[config.mk]
export PLATFORM = asap7
export DESIGN_NAME = hazard_stall_unit
export DESIGN_NICKNAME = d
export VERILOG_FILES = /design/src/rtl/hazard_stall_unit.sv
export SDC_FILE = /design/constraint.sdc
export NUM_CORES = 1
export LEC_CHECK = 0
export ABC_AREA = 1
export CORE_ASPECT_RATIO = 0.75
export CORE_MARGIN = 0.75
export CORE_UTILIZATION = 60
export CORNER = BC
export CTS_CLUSTER_DIAMETER = 5
export DETAILED_ROUTE_END_ITERATION = 6
export DONT_BUFFER_PORTS = 1
export PLACE_DENSITY = 0.75
export SLEW_MARGIN = 30
export SYNTH_ARGS = -nofsm -noshare
export SYNTH_HDL_FRONTEND = slang
export SYNTH_SLANG_ARGS = --single-unit
[constraint.sdc]
# times in ps, capacitances in fF
create_clock -name clk -period 270 [get_ports clk]
set_input_delay 27 -clock clk [delete_from_list [all_inputs] [get_ports clk]]
set_output_delay 27 -clock clk [all_outputs]
set_load 2 [all_outputs]
[src/rtl/hazard_stall_unit.sv]
`default_nettype none
// +------------------------------------------------------------------------+
// | hazard_stall_unit: load-use / branch-operand stalls, taken-branch      |
// | flush and data-memory freeze for the 5-stage pipeline.  Rev 1.0        |
// +------------------------------------------------------------------------+
module hazard_stall_unit #(
  parameter int WAIT_MAX = 16,
  parameter int CNT_W    = 32
) (
  input  logic             clk,
  input  logic             rst_n,
  input  logic [4:0]       ID_Rs,
  input  logic [4:0]       ID_Rt,
  input  logic             ID_UsesRt,
  input  logic             ID_Branch,
  input  logic             Branch_Taken,
  input  logic             ID_EX_MemRead,
  input  logic             ID_EX_RegWrite,
  input  logic [4:0]       ID_EX_Rd,
  input  logic             EX_MEM_MemRead,
  input  logic             EX_MEM_MemWrite,
  input  logic [4:0]       EX_MEM_Rd,
  input  logic             dmem_ready,
  output logic             PCWrite,
  output logic             IF_ID_Write,
  output logic             IF_ID_Flush,
  output logic             ID_EX_Write,
  output logic             ID_EX_Flush,
  output logic             EX_MEM_Write,
  output logic             MEM_WB_Flush,
  output logic             mem_timeout,
  output logic [CNT_W-1:0] stall_count
);

  typedef enum logic [1:0] {
    RUN       = 2'd0,
    BR_STALL2 = 2'd1,
    MEM_WAIT  = 2'd2
  } state_t;

  localparam logic [7:0] c_wait_max = 8'(WAIT_MAX);

  state_t           state_q, state_d;
  state_t           ret_q, ret_d;
  state_t           w_eff_state;
  logic [7:0]       wait_cnt_q, wait_cnt_d;
  logic             mem_timeout_q, mem_timeout_d;
  logic [CNT_W-1:0] stall_count_q, stall_count_d;

  logic w_ex_hit, w_mem_hit;
  logic w_lu, w_bex, w_bmem, w_mw;
  logic w_freeze, w_stall, w_flush;

  always_comb begin
    w_ex_hit  = (ID_EX_Rd != 5'd0) &&
                ((ID_Rs == ID_EX_Rd) || (ID_UsesRt && (ID_Rt == ID_EX_Rd)));
    w_mem_hit = (EX_MEM_Rd != 5'd0) &&
                ((ID_Rs == EX_MEM_Rd) || (ID_UsesRt && (ID_Rt == EX_MEM_Rd)));
    w_lu      = ID_EX_MemRead && w_ex_hit;
    w_bex     = ID_Branch && ID_EX_RegWrite && w_ex_hit;
    w_bmem    = ID_Branch && EX_MEM_MemRead && w_mem_hit;
    w_mw      = (EX_MEM_MemRead || EX_MEM_MemWrite) && !dmem_ready;
  end

  // While waiting, behave as the state we were in before the freeze began.
  always_comb begin
    state_d       = state_q;
    ret_d         = ret_q;
    wait_cnt_d    = wait_cnt_q;
    mem_timeout_d = mem_timeout_q;
    w_stall       = 1'b0;
    w_flush       = 1'b0;
    w_eff_state   = (state_q == MEM_WAIT) ? ret_q : state_q;
    w_freeze      = (state_q == MEM_WAIT) ? !dmem_ready : w_mw;

    if (w_freeze) begin
      state_d = MEM_WAIT;
      ret_d   = w_eff_state;
      if (wait_cnt_q != 8'hFF) begin
        wait_cnt_d = wait_cnt_q + 8'd1;
      end
      if (wait_cnt_d >= c_wait_max) begin
        mem_timeout_d = 1'b1;
      end
    end else begin
      wait_cnt_d = 8'd0;
      ret_d      = RUN;
      state_d    = RUN;
      if (w_eff_state == BR_STALL2) begin
        w_stall = 1'b1;
      end else if (w_lu || w_bex || w_bmem) begin
        w_stall = 1'b1;
        // A branch waiting on a load still in EX needs a second bubble.
        if (ID_Branch && w_lu) begin
          state_d = BR_STALL2;
        end
      end else begin
        w_flush = ID_Branch && Branch_Taken;
      end
    end
  end

  always_comb begin
    stall_count_d = stall_count_q;
    if ((w_freeze || w_stall) && (stall_count_q != {CNT_W{1'b1}})) begin
      stall_count_d = stall_count_q + CNT_W'(1);
    end
  end

  always_comb begin
    PCWrite      = 1'b1;
    IF_ID_Write  = 1'b1;
    IF_ID_Flush  = 1'b0;
    ID_EX_Write  = 1'b1;
    ID_EX_Flush  = 1'b0;
    EX_MEM_Write = 1'b1;
    MEM_WB_Flush = 1'b0;
    if (!rst_n) begin
      PCWrite      = 1'b0;
      IF_ID_Write  = 1'b0;
      IF_ID_Flush  = 1'b1;
      ID_EX_Write  = 1'b0;
      ID_EX_Flush  = 1'b1;
      EX_MEM_Write = 1'b0;
      MEM_WB_Flush = 1'b1;
    end else if (w_freeze) begin
      PCWrite      = 1'b0;
      IF_ID_Write  = 1'b0;
      ID_EX_Write  = 1'b0;
      EX_MEM_Write = 1'b0;
      MEM_WB_Flush = 1'b1;
    end else if (w_stall) begin
      PCWrite      = 1'b0;
      IF_ID_Write  = 1'b0;
      ID_EX_Flush  = 1'b1;
    end else if (w_flush) begin
      IF_ID_Flush  = 1'b1;
    end
  end

  always_ff @(posedge clk or negedge rst_n) begin
    if (!rst_n) begin
      state_q       <= RUN;
      ret_q         <= RUN;
      wait_cnt_q    <= 8'd0;
      mem_timeout_q <= 1'b0;
      stall_count_q <= '0;
    end else begin
      state_q       <= state_d;
      ret_q         <= ret_d;
      wait_cnt_q    <= wait_cnt_d;
      mem_timeout_q <= mem_timeout_d;
      stall_count_q <= stall_count_d;
    end
  end

  assign mem_timeout = mem_timeout_q;
  assign stall_count = stall_count_q;

endmodule
`default_nettype wire

==> flow_summary.yaml, run 1 <==
timing:
  fin_setup_tns_ps: 0
  worst_pin_slew_ps: 154
  rsz0062_at_grt: "false"
  min_period_over_period_pct: 92.9
  finalHoldViolCount: 0
  drv_slew: 0
  fmax_mhz: 3990
  finClkSkew_ps: 3.88
  slew_headroom_pct: 51.7
  hold_ws_ps: 2.11
  finalSetupViolCount: 0
  period_needed_ps: 251
cts:
  cts-root-buf: "BUFx4"
  cts.htree.levels: 2
  clockBufferDepth: 2
  clock_latency_ps: 45
  cts_sinks: 45
  cts_buffers: 5
  cts_tree: "done"
  cts.clk_slew.worst_paths_ps: 22
critical_path:
  critPathKind: "reg -> reg"
  critPathLaunchType: "flop"
  crit_fanout: 30
  crit_path_end_kind: "flop"
  worstPathArrival_ps: 293
  worstPathRequired_ps: 312
power_and_ir_drop:
  vdd_drop_max_mv: 3.65
  p_leak_nw: 39.1
  p_per_area_nw_per_um2: 8850
  total_power_mw: 0.614
cells_and_area:
  fin_area_um2: 69.4
  final_net_count: 522
  final_common_cell: "INVx1"
  area_delta_synth_final_pct: 5.73
  multi_input_comb_area_um2: 41.9
  seqCellArea_um2: 17.1
  fillerInstances: 546
  drive_above_1_share_pct: 34.3
  diodes: 0
  stdcell_count: 559
  mostFrequentLayoutCells: "INVx1 (67), DFFASRHQNx1 (45), TIEHIx1 (45), XOR2x2 (41), OAI21x1 (40)"
synth:
  synth-seq-cells: 45
  syn-instance-count: 437
  syn_area_um2: 65.6
  netlist-cell-type-count: 37
  yosysTopAreaCell: "DFFASRHQNx1"
  synth.area.top_cells: "DFFASRHQNx1 (26%), NAND3x2 (16%), XOR2x2 (10%), NAND2x2 (7.1%), OAI21x1 (7.1%)"
  netlist.area_leader.share_pct: 26.0
  yosys_warnings: 1
  yosysSeqAreaShare_pct: 26.0
  synth.avg_cell_area_um2: 0.150
detailed_routing:
  ant_nets: 0
  vias_per_cell: 6.69
  first_pass_iters: 3
  drtIter0Drc: 61
  vias: 3741
  wl_mm: 1.09
  post_drt_wl_per_cell_um: 1.96
  route.detailed.drc: 0
floorplanning:
  start_util_pct: 61.2
  boundaryPins: 70
  rows: 33
  die_w_um: 13.6
  die_area_um2: 143
  die-height_um: 10.6
  core_area_um2: 107
place:
  place.gp.congestion: 0.537
  placed_cell_area_um2: 67.8
  hpwl_um: 834
  port_buffers: 0
  placed_cells: 542
min_path:
  holdCritPathClass: "in -> reg"
global_routing:
  overflow: 0
  grt_max_degree: 46
  grt_pass1_vias: 3636
  grtUsageTotal_pct: 9.97
  grt_pass1_wl_mm: 1.79
run:
  cap_viol_max_count: 0
run_status:
  outcome: "completed"
-- synthesized netlist by cell type --
cell	count
NAND3x2	35
INVx8	1
AND2x2	8
NOR3x1	8
OA211x2	1
AND3x1	17
AO21x1	5
BUFx8	2
DFFASRHQNx1	45
NAND3x1	5
AOI211x1	1
AND3x4	1
AND5x1	2
BUFx2	3
OR5x1	1
AND4x2	1
INVx1	67
INVx13	1
OAI22x1	2
TIEHIx1	1
INVx2	3
BUFx6f	1
BUFx10	3
NOR2x1	38
XOR2x2	41
AOI21x1	5
AND4x1	2
OA21x2	5
AOI22x1	2
OR4x1	1
NAND2x2	32
NAND2x1	38
NOR2x2	5
INVx3	3
BUFx12f	6
XNOR2x2	5
OAI21x1	40
-- layer usage --
layer | track usage, % | up-vias | routed length, um | share of wire (%)
M3 | 18.6 | 222 | 502 | 46
M7 | 0 | - | 0 | 0
M5 | 2.18 | 0 | 39 | 3.6
M1 | - | 1403 | - | -
M4 | 4.23 | 47 | 123 | 11
M2 | 24.0 | 2069 | 428 | 39
M6 | 0 | 0 | 0 | 0
-- critical path, stage by stage, from the launching register on --
cell	delay (ps)
DFFASRHQNx1	59
NOR2x2	23
NAND3x2	17
NOR2x2	19
NAND2x2	17
NOR2x2	14
NAND3x2	21
BUFx6f	22
INVx8	16
OAI21x1	21
NAND2x2	7
-- sequential cells by signal (all words and copies together) (netlist names) --
register / count
mem_timeout: 1
ret_q: 2
wait_cnt_q: 8
stall_count: 32
state_q: 2
-- where the power goes --
| part | total (mW) | switching, mW | internal, mW | leakage (nW) |
|---|---|---|---|---|
| Combinational | 0.244 | 0.148 | 0.0960 | 33.7 |
| Sequential | 0.202 | 0.0286 | 0.173 | 4.60 |
| Clock | 0.169 | 0.0936 | 0.0751 | 0.756 |
-- what timing repair did --
action | CTS | global route
setup buffers | 0 | 0
endpoints found under the hold margin | 49 | 1
hold buffers | 8 | 1
gates resized for setup | 0 | 0
-- per-stage QoR --
| stage | util (%) | setup WS (ps) |
|---|---|---|
| after floorplan | - | 42.1 |
| after global placement | 63.2 | 26.6 |
| after detailed placement | 63.2 | 23.6 |
| after CTS | 64.6 | 21.5 |
| after global routing | 64.7 | 9.78 |
| final | 64.7 | 19.2 |
-- path summary, 6_finish.rpt --
kind                                start               to  slack [ps]  depth (start not counted)
max                        stall_count[0]  stall_count[22]          19                         10
min                             ID_Branch       state_q[0]           2                          3
min in group asynchronous           rst_n  stall_count[15]          10                          1
max in group asynchronous           rst_n      mem_timeout         228                          1
max reg2reg                stall_count[0]  stall_count[22]          19                         10
min reg2reg                   mem_timeout      mem_timeout          38                          1
-- cell type report --
cell class              count  share of cell area (%)
clock buffers               6                    1.07
clock inverters             2                   0.273
inverters                  75                    5.32
multi-input cells         301                    60.4
flip-flops and latches     45                    24.6
well taps                  66                    2.77
tie cells                  45                    2.84
repair buffers             19                    2.71
-- cells by family (layout without fill, tap and decap cells) --
kind of cell    count (synthesis)  after routing  synth area share [%]
other cells                     1             45                0.0666
compound gates                 61             61                  10.8
flops                          45             45                  26.0
buf+inv                        90            102                  10.0
simple gates                  194            194                  41.9
xor+xnor                       46             46                  11.2
(Power assumes the default switching activity.)
==> inputs of run 2 (changes only) <==
==> constraint.sdc (replaced) <==
# times in ps, capacitances in fF
create_clock -name clk -period 270 [get_ports clk]
set_input_delay 27 -clock clk [delete_from_list [all_inputs] [get_ports clk]]
set_output_delay 27 -clock clk [all_outputs]
set_load 10 [all_outputs]
==> run 2 against run 1 <==
  * Worst setup slack worse by 8.4 ps
  * First-iteration DRC count up 4.9%
  * Clock skew down 0.36 ps
  * Sequential power about the same
  * Total power up 4.9%
==> flow_summary.yaml, run 2 (synthesis gave the netlist of run 1 again) <==
run_status:
  outcome: "completed"
detailed_routing:
  highest_layer: "M5"
  route.detailed.drc: 0
  vias: 3876
  wl_mm: 1.08
  post_drt_wl_per_cell_um: 1.90
  routed-wl-m3_um: 518
  wl_m2_um: 428
  vias_per_cell: 6.80
  first_pass_iters: 3
  ant_nets: 0
  wl_m4_um: 98
  drtIter0Drc: 64
critical_path:
  worstPathArrival_ps: 232
  crit_chain: "INVx1 > OA21x2 > INVx1 > AND2x2 > AOI21x1 > NAND2x1 > AO21x1"
  crit_path_end_kind: "output port"
  critPathBufInv: 2
  critPathLaunchType: "flop"
  slowest_delay_ps: 48
  critPathKind: "reg -> out"
  cp_slowest_cell: "DFFASRHQNx1"
  worstPathRequired_ps: 243
  crit_fanout: 4
  crit_top_cell: "INVx1"
  critPathTopFamily: "compound AO/OA/AOI/OAI gates"
run:
  cap_viol_max_count: 0
cells_and_area:
  largest_reg_flops: 32
  area_delta_synth_final_pct: 7.55
  diodes: 0
  final_net_count: 533
  utilization_pct: 65.8
  mostFrequentLayoutCells: "INVx1 (66), DFFASRHQNx1 (45), TIEHIx1 (45), XOR2x2 (41), OAI21x1 (40)"
  drive_above_1_share_pct: 36.3
  final_common_cell: "INVx1"
  fillerInstances: 582
cts:
  cts.htree.levels: 2
  cts_sinks: 45
  post-cts-setup-buffer-count: 0
  cts-root-buf: "BUFx4"
  cts_buffers: 5
  clock_latency_ps: 44
  clockBufferDepth: 2
  cts_tree: "done"
  cts.clk_slew.worst_paths_ps: 22
timing:
  min_period_over_period_pct: 96.0
  worst_pin_slew_ps: 159
  rsz0062_at_grt: "false"
  fin_setup_tns_ps: 0
  drv_slew: 0
  finalSetupViolCount: 0
  slew_headroom_pct: 50.4
  finalHoldViolCount: 0
  finClkSkew_ps: 3.52
  period_needed_ps: 259
  fmax_mhz: 3860
power_and_ir_drop:
  swShare_pct: 49.8
  seq_power_share_pct: 31.2
  power_frac_comb_pct: 46.0
  p_per_area_nw_per_um2: 9130
  p_leak_nw: 40.8
  vdd_drop_max_mv: 4.16
  clkPwrFrac_pct: 22.8
  internal_power_mw: 0.324
  power_switching_mw: 0.321
place:
  port_buffers: 0
  hpwl_um: 841
  place.gp.congestion: 0.538
global_routing:
  grtUsageTotal_pct: 9.74
  grt_max_degree: 46
  overflow: 0
  grt_pass1_vias: 3784
  grt_pass1_wl_mm: 1.79
floorplanning:
  rows: 33
  core_area_um2: 107
  die_w_um: 13.6
  die-height_um: 10.6
  start_util_pct: 61.2
  boundaryPins: 70
  die_area_um2: 143
min_path:
  holdCritPathClass: "in -> reg"
-- run 2: worst paths after layout --
kind	start	to	slack [ps]	cells after the start
max	state_q[0]	ID_EX_Flush	11	7
min	ID_EX_MemRead	state_q[0]	2	3
max reg2reg	stall_count[2]	stall_count[0]	11	9
min reg2reg	mem_timeout	mem_timeout	38	1
max in group asynchronous	rst_n	ret_q[0]	228	1
min in group asynchronous	rst_n	stall_count[14]	7	1
-- run 2: power by group through the flow --
stage / combinational [mW] / sequential [mW] / clock, mW
finish: 0.297 / 0.201 / 0.147
global route: 0.307 / 0.203 / 0.154
CTS: 0.298 / 0.202 / 0.147
detailed placement: 0.290 / 0.207 / 0
global placement: 0.288 / 0.206 / 0
floorplan: 0.280 / 0.205 / 0
-- run 2: stage by stage --
step           setup slack, ps  hold WS (ps)  cell area (um^2)  instances  power, mW
6_report                  10.8          1.88              70.6        570      0.645
5_1_grt                   1.50          1.20              70.6        570      0.664
4_1_cts                   4.92         0.865              70.5        570      0.646
3_5_place_dp              12.7          11.2              69.2        554      0.497
3_3_place_gp              17.4          11.4              69.2        554      0.494
2_1_floorplan             16.5          10.1              67.7        481      0.485
-- run 2: worst register-to-register path: stages, from the launching register on --
cell and delay, ps:
DFFASRHQNx1 68, INVx13 16, NAND3x2 21, NOR2x2 20
NAND2x2 17, NOR2x2 14, NAND3x2 25, BUFx24 31
OAI21x1 12, XOR2x2 25
-- run 2: area by class of cell --
type                       instances  area [um^2]  share of cell area (%)
clock buffer                       5        0.510                   0.723
clock inverter                     3        0.248                   0.351
timing repair buffer              30         3.06                    4.34
inverter                          75         3.70                    5.25
multi-input combinational        301         42.1                    59.7
tie                               45         1.97                    2.79
sequential                        45         17.1                    24.2
tap                               66         1.92                    2.73
-- run 2: layer usage --
layer  up-vias  global-route usage (%)
M7           -                       0
M5           0                    1.76
M2        2188                    23.5
M6           0                       0
M4          58                    3.26
M3         204                    19.1
M1        1426                       -
-- run 2: repair_timing --
action                                  CTS  global route
hold buffers                              8             0
endpoints found under the setup margin    0             8
gates resized for setup                   0             2
hold endpoints to repair                 48             0
==> inputs of run 3 (changes only) <==
--- a/config.mk
+++ b/config.mk
@@ -5,7 +5,6 @@
 export SDC_FILE = /design/constraint.sdc
 export NUM_CORES = 1
 export LEC_CHECK = 0
-export ABC_AREA = 1
 export CORE_ASPECT_RATIO = 0.75
 export CORE_MARGIN = 0.75
 export CORE_UTILIZATION = 60
@@ -14,6 +13,7 @@
 export DETAILED_ROUTE_END_ITERATION = 6
 export DONT_BUFFER_PORTS = 1
 export PLACE_DENSITY = 0.75
+export RECOVER_POWER = 50
 export SLEW_MARGIN = 30
 export SYNTH_ARGS = -nofsm -noshare
 export SYNTH_HDL_FRONTEND = slang
==> run 3 against run 2 <==
  * Maximum frequency up 2.0%
  * Register-to-register slack gained 5 ps
  * Core utilization increased by 2.5 points
  * Routed wire length fell by 35%
  * Die area is 34% lower
  * Largest power group unchanged
  * Combinational power increased by 40%
  * Synthesized area is 38% lower
  * Design area fell by 36%
  * Count of clock-buffer cells in the layout up 1
==> flow_summary.yaml, run 3 <==
cells_and_area:
  drive_above_1_share_pct: 24.6
  largest_reg_flops: 32
  final_common_cell: "INVx1"
  fillerInstances: 351
  diodes: 0
  mostFrequentLayoutCells: "INVx1 (47), DFFASRHQNx1 (45), TIEHIx1 (45), XNOR2x2 (28), XNOR2x1 (17)"
  final_net_count: 362
  area_delta_synth_final_pct: 11.7
power_and_ir_drop:
  total_power_mw: 0.869
  p_per_area_nw_per_um2: 19200
  vdd_drop_max_mv: 9.96
  p_leak_nw: 24.8
floorplanning:
  start_util_pct: 61.1
  rows: 26
  die-height_um: 8.62
  die_w_um: 11.0
  boundaryPins: 70
  die_area_um2: 94.8
  core_area_um2: 66.3
synth:
  synthArstFlopShare_pct: 100
  netlist.area_leader.share_pct: 42.1
  syn-instance-count: 271
  yosysSeqAreaShare_pct: 42.1
  synth_ff_type: "DFFASRHQNx1"
  synth-seq-cells: 45
  netlist-cell-type-count: 35
  yosys_warnings: 1
  synth_commonest_cells: "INVx1 (47), DFFASRHQNx1 (45), XNOR2x2 (28)"
  syn_area_um2: 40.6
  yosysTopAreaCell: "DFFASRHQNx1"
  synth.area.top_cells: "DFFASRHQNx1 (42%), XNOR2x2 (11%), XNOR2x1 (7.3%), INVx1 (5.1%), AND4x1 (3.8%)"
  synth.avg_cell_area_um2: 0.150
  yosysMostFrequentCell: "INVx1"
critical_path:
  rrSetupSlack_ps: 16
  startpoint: "stall_count[4]"
  crit_path_end_kind: "flop"
  worstPathArrival_ps: 283
  cp_slowest_cell: "DFFASRHQNx1"
  regToRegStartpoint: "stall_count[4]"
  critPathKind: "reg -> reg"
  slowest_delay_ps: 53
  rr_endpoint: "stall_count[14]"
  crit_fanout: 25
  crit_chain: "OR5x1 > OR3x1 > OR4x1 > OR2x6 > AND5x1 > XNOR2x2"
  reg2regPathDepth: 6
  critPathLaunchType: "flop"
  worstPathRequired_ps: 299
timing:
  rsz0062_at_grt: "false"
  fin_setup_tns_ps: 0
  timing.final.ws_setup_ps: 15.9
  slew_headroom_pct: 53.9
  drv_slew: 0
  min_period_over_period_pct: 94.1
  fmax_mhz: 3940
  finalSetupViolCount: 0
  period_needed_ps: 254
  finClkSkew_ps: 4.71
  finalHoldViolCount: 0
  worst_pin_slew_ps: 147
  hold_ws_ps: 4.40
detailed_routing:
  post_drt_wl_per_cell_um: 1.83
  ant_nets: 0
  route.detailed.drc: 0
  wl_um: 706
  vias_per_cell: 6.91
  vias: 2661
  drtIter0Drc: 59
  first_pass_iters: 5
cts:
  cts_buffers: 5
  cts-root-buf: "BUFx2"
  post-cts-setup-buffer-count: 0
  cts_resized: 0
  clockBufferDepth: 2
  cts_sinks: 45
  hold_buffers: 3
  cts.htree.levels: 2
  cts_tree: "done"
  clock_latency_ps: 42
  cts.clk_slew.worst_paths_ps: 30
min_path:
  holdCritPathClass: "in -> reg"
  holdPathStages: 3
  min_to: "state_q[0]"
  hp-start: "ID_EX_MemRead"
global_routing:
  overflow: 0
  grt_pass1_vias: 2513
  grt_pass1_wl_mm: 1.16
  grtUsageTotal_pct: 9.27
  grt_max_degree: 46
place:
  place.gp.congestion: 0.566
  port_buffers: 0
  dp_slack_ps: 23.0
  hpwl_um: 524
run:
  cap_viol_max_count: 0
run_status:
  outcome: "completed"
[run 3: critical path, delay by kind of cell, from the launching register on]
kind                      cells  cell delay (ps)
xor gates and xnor gates      1               20
DFF                           1               53
and+or+nand+nor               5              165
[run 3: where the power goes]
group,switching [mW],internal (mW)
logic,0.283,0.132
registers,0.0430,0.273
clock network,0.0838,0.0547
total,0.409,0.460
[run 3: through the flow]
stage               util, %  cells  area [um^2]
finish                 68.3    385         45.3
global route           68.3    385         45.3
CTS                    68.4    385         45.4
detailed placement     67.0    374         44.4
global placement       67.0    374         44.4
floorplan                 -    315         42.5
[run 3: final cells by class]
cell class	count	area [um^2]	share of cell area (%)
Tie cell	45	1.97	4.34
Timing Repair Buffer	18	1.46	3.22
Sequential cell	45	17.1	37.6
Multi-Input combinational cell	170	20.5	45.3
Inverter	47	2.06	4.54
Tap cell	52	1.52	3.35
Clock inverter	2	0.146	0.322
Clock buffer	6	0.598	1.32
[run 3: worst max-delay path by stage]
stage	to	slack [ps]	cells past startpoint
after global placement	stall_count[3]	26	6
after global routing	stall_count[14]	10	6
after floorplan	stall_count[4]	37	7
final	stall_count[14]	16	6
after CTS	stall_count[3]	18	6
after detailed placement	stall_count[3]	23	6
[run 3: cells by family after synthesis]
| family | count (synthesis) | share of synthesized area (%) |
|---|---|---|
| buffers and inverters | 55 | 7.26 |
| AOI/OAI and AO/OA | 31 | 8.99 |
| DFF | 45 | 42.1 |
| other | 1 | 0.108 |
| and+or+nand+nor | 92 | 22.4 |
| xor gates and xnor gates | 47 | 19.2 |
[run 3: per-layer routing]
layer | global-route usage (%) | vias up | routed length (um)
M7 | 0 | - | 0
M6 | 0 | 0 | 0
M5 | 3.18 | 0 | 35
M4 | 3.71 | 51 | 84
M3 | 17.8 | 200 | 325
M2 | 20.8 | 1451 | 260
M1 | - | 959 | -
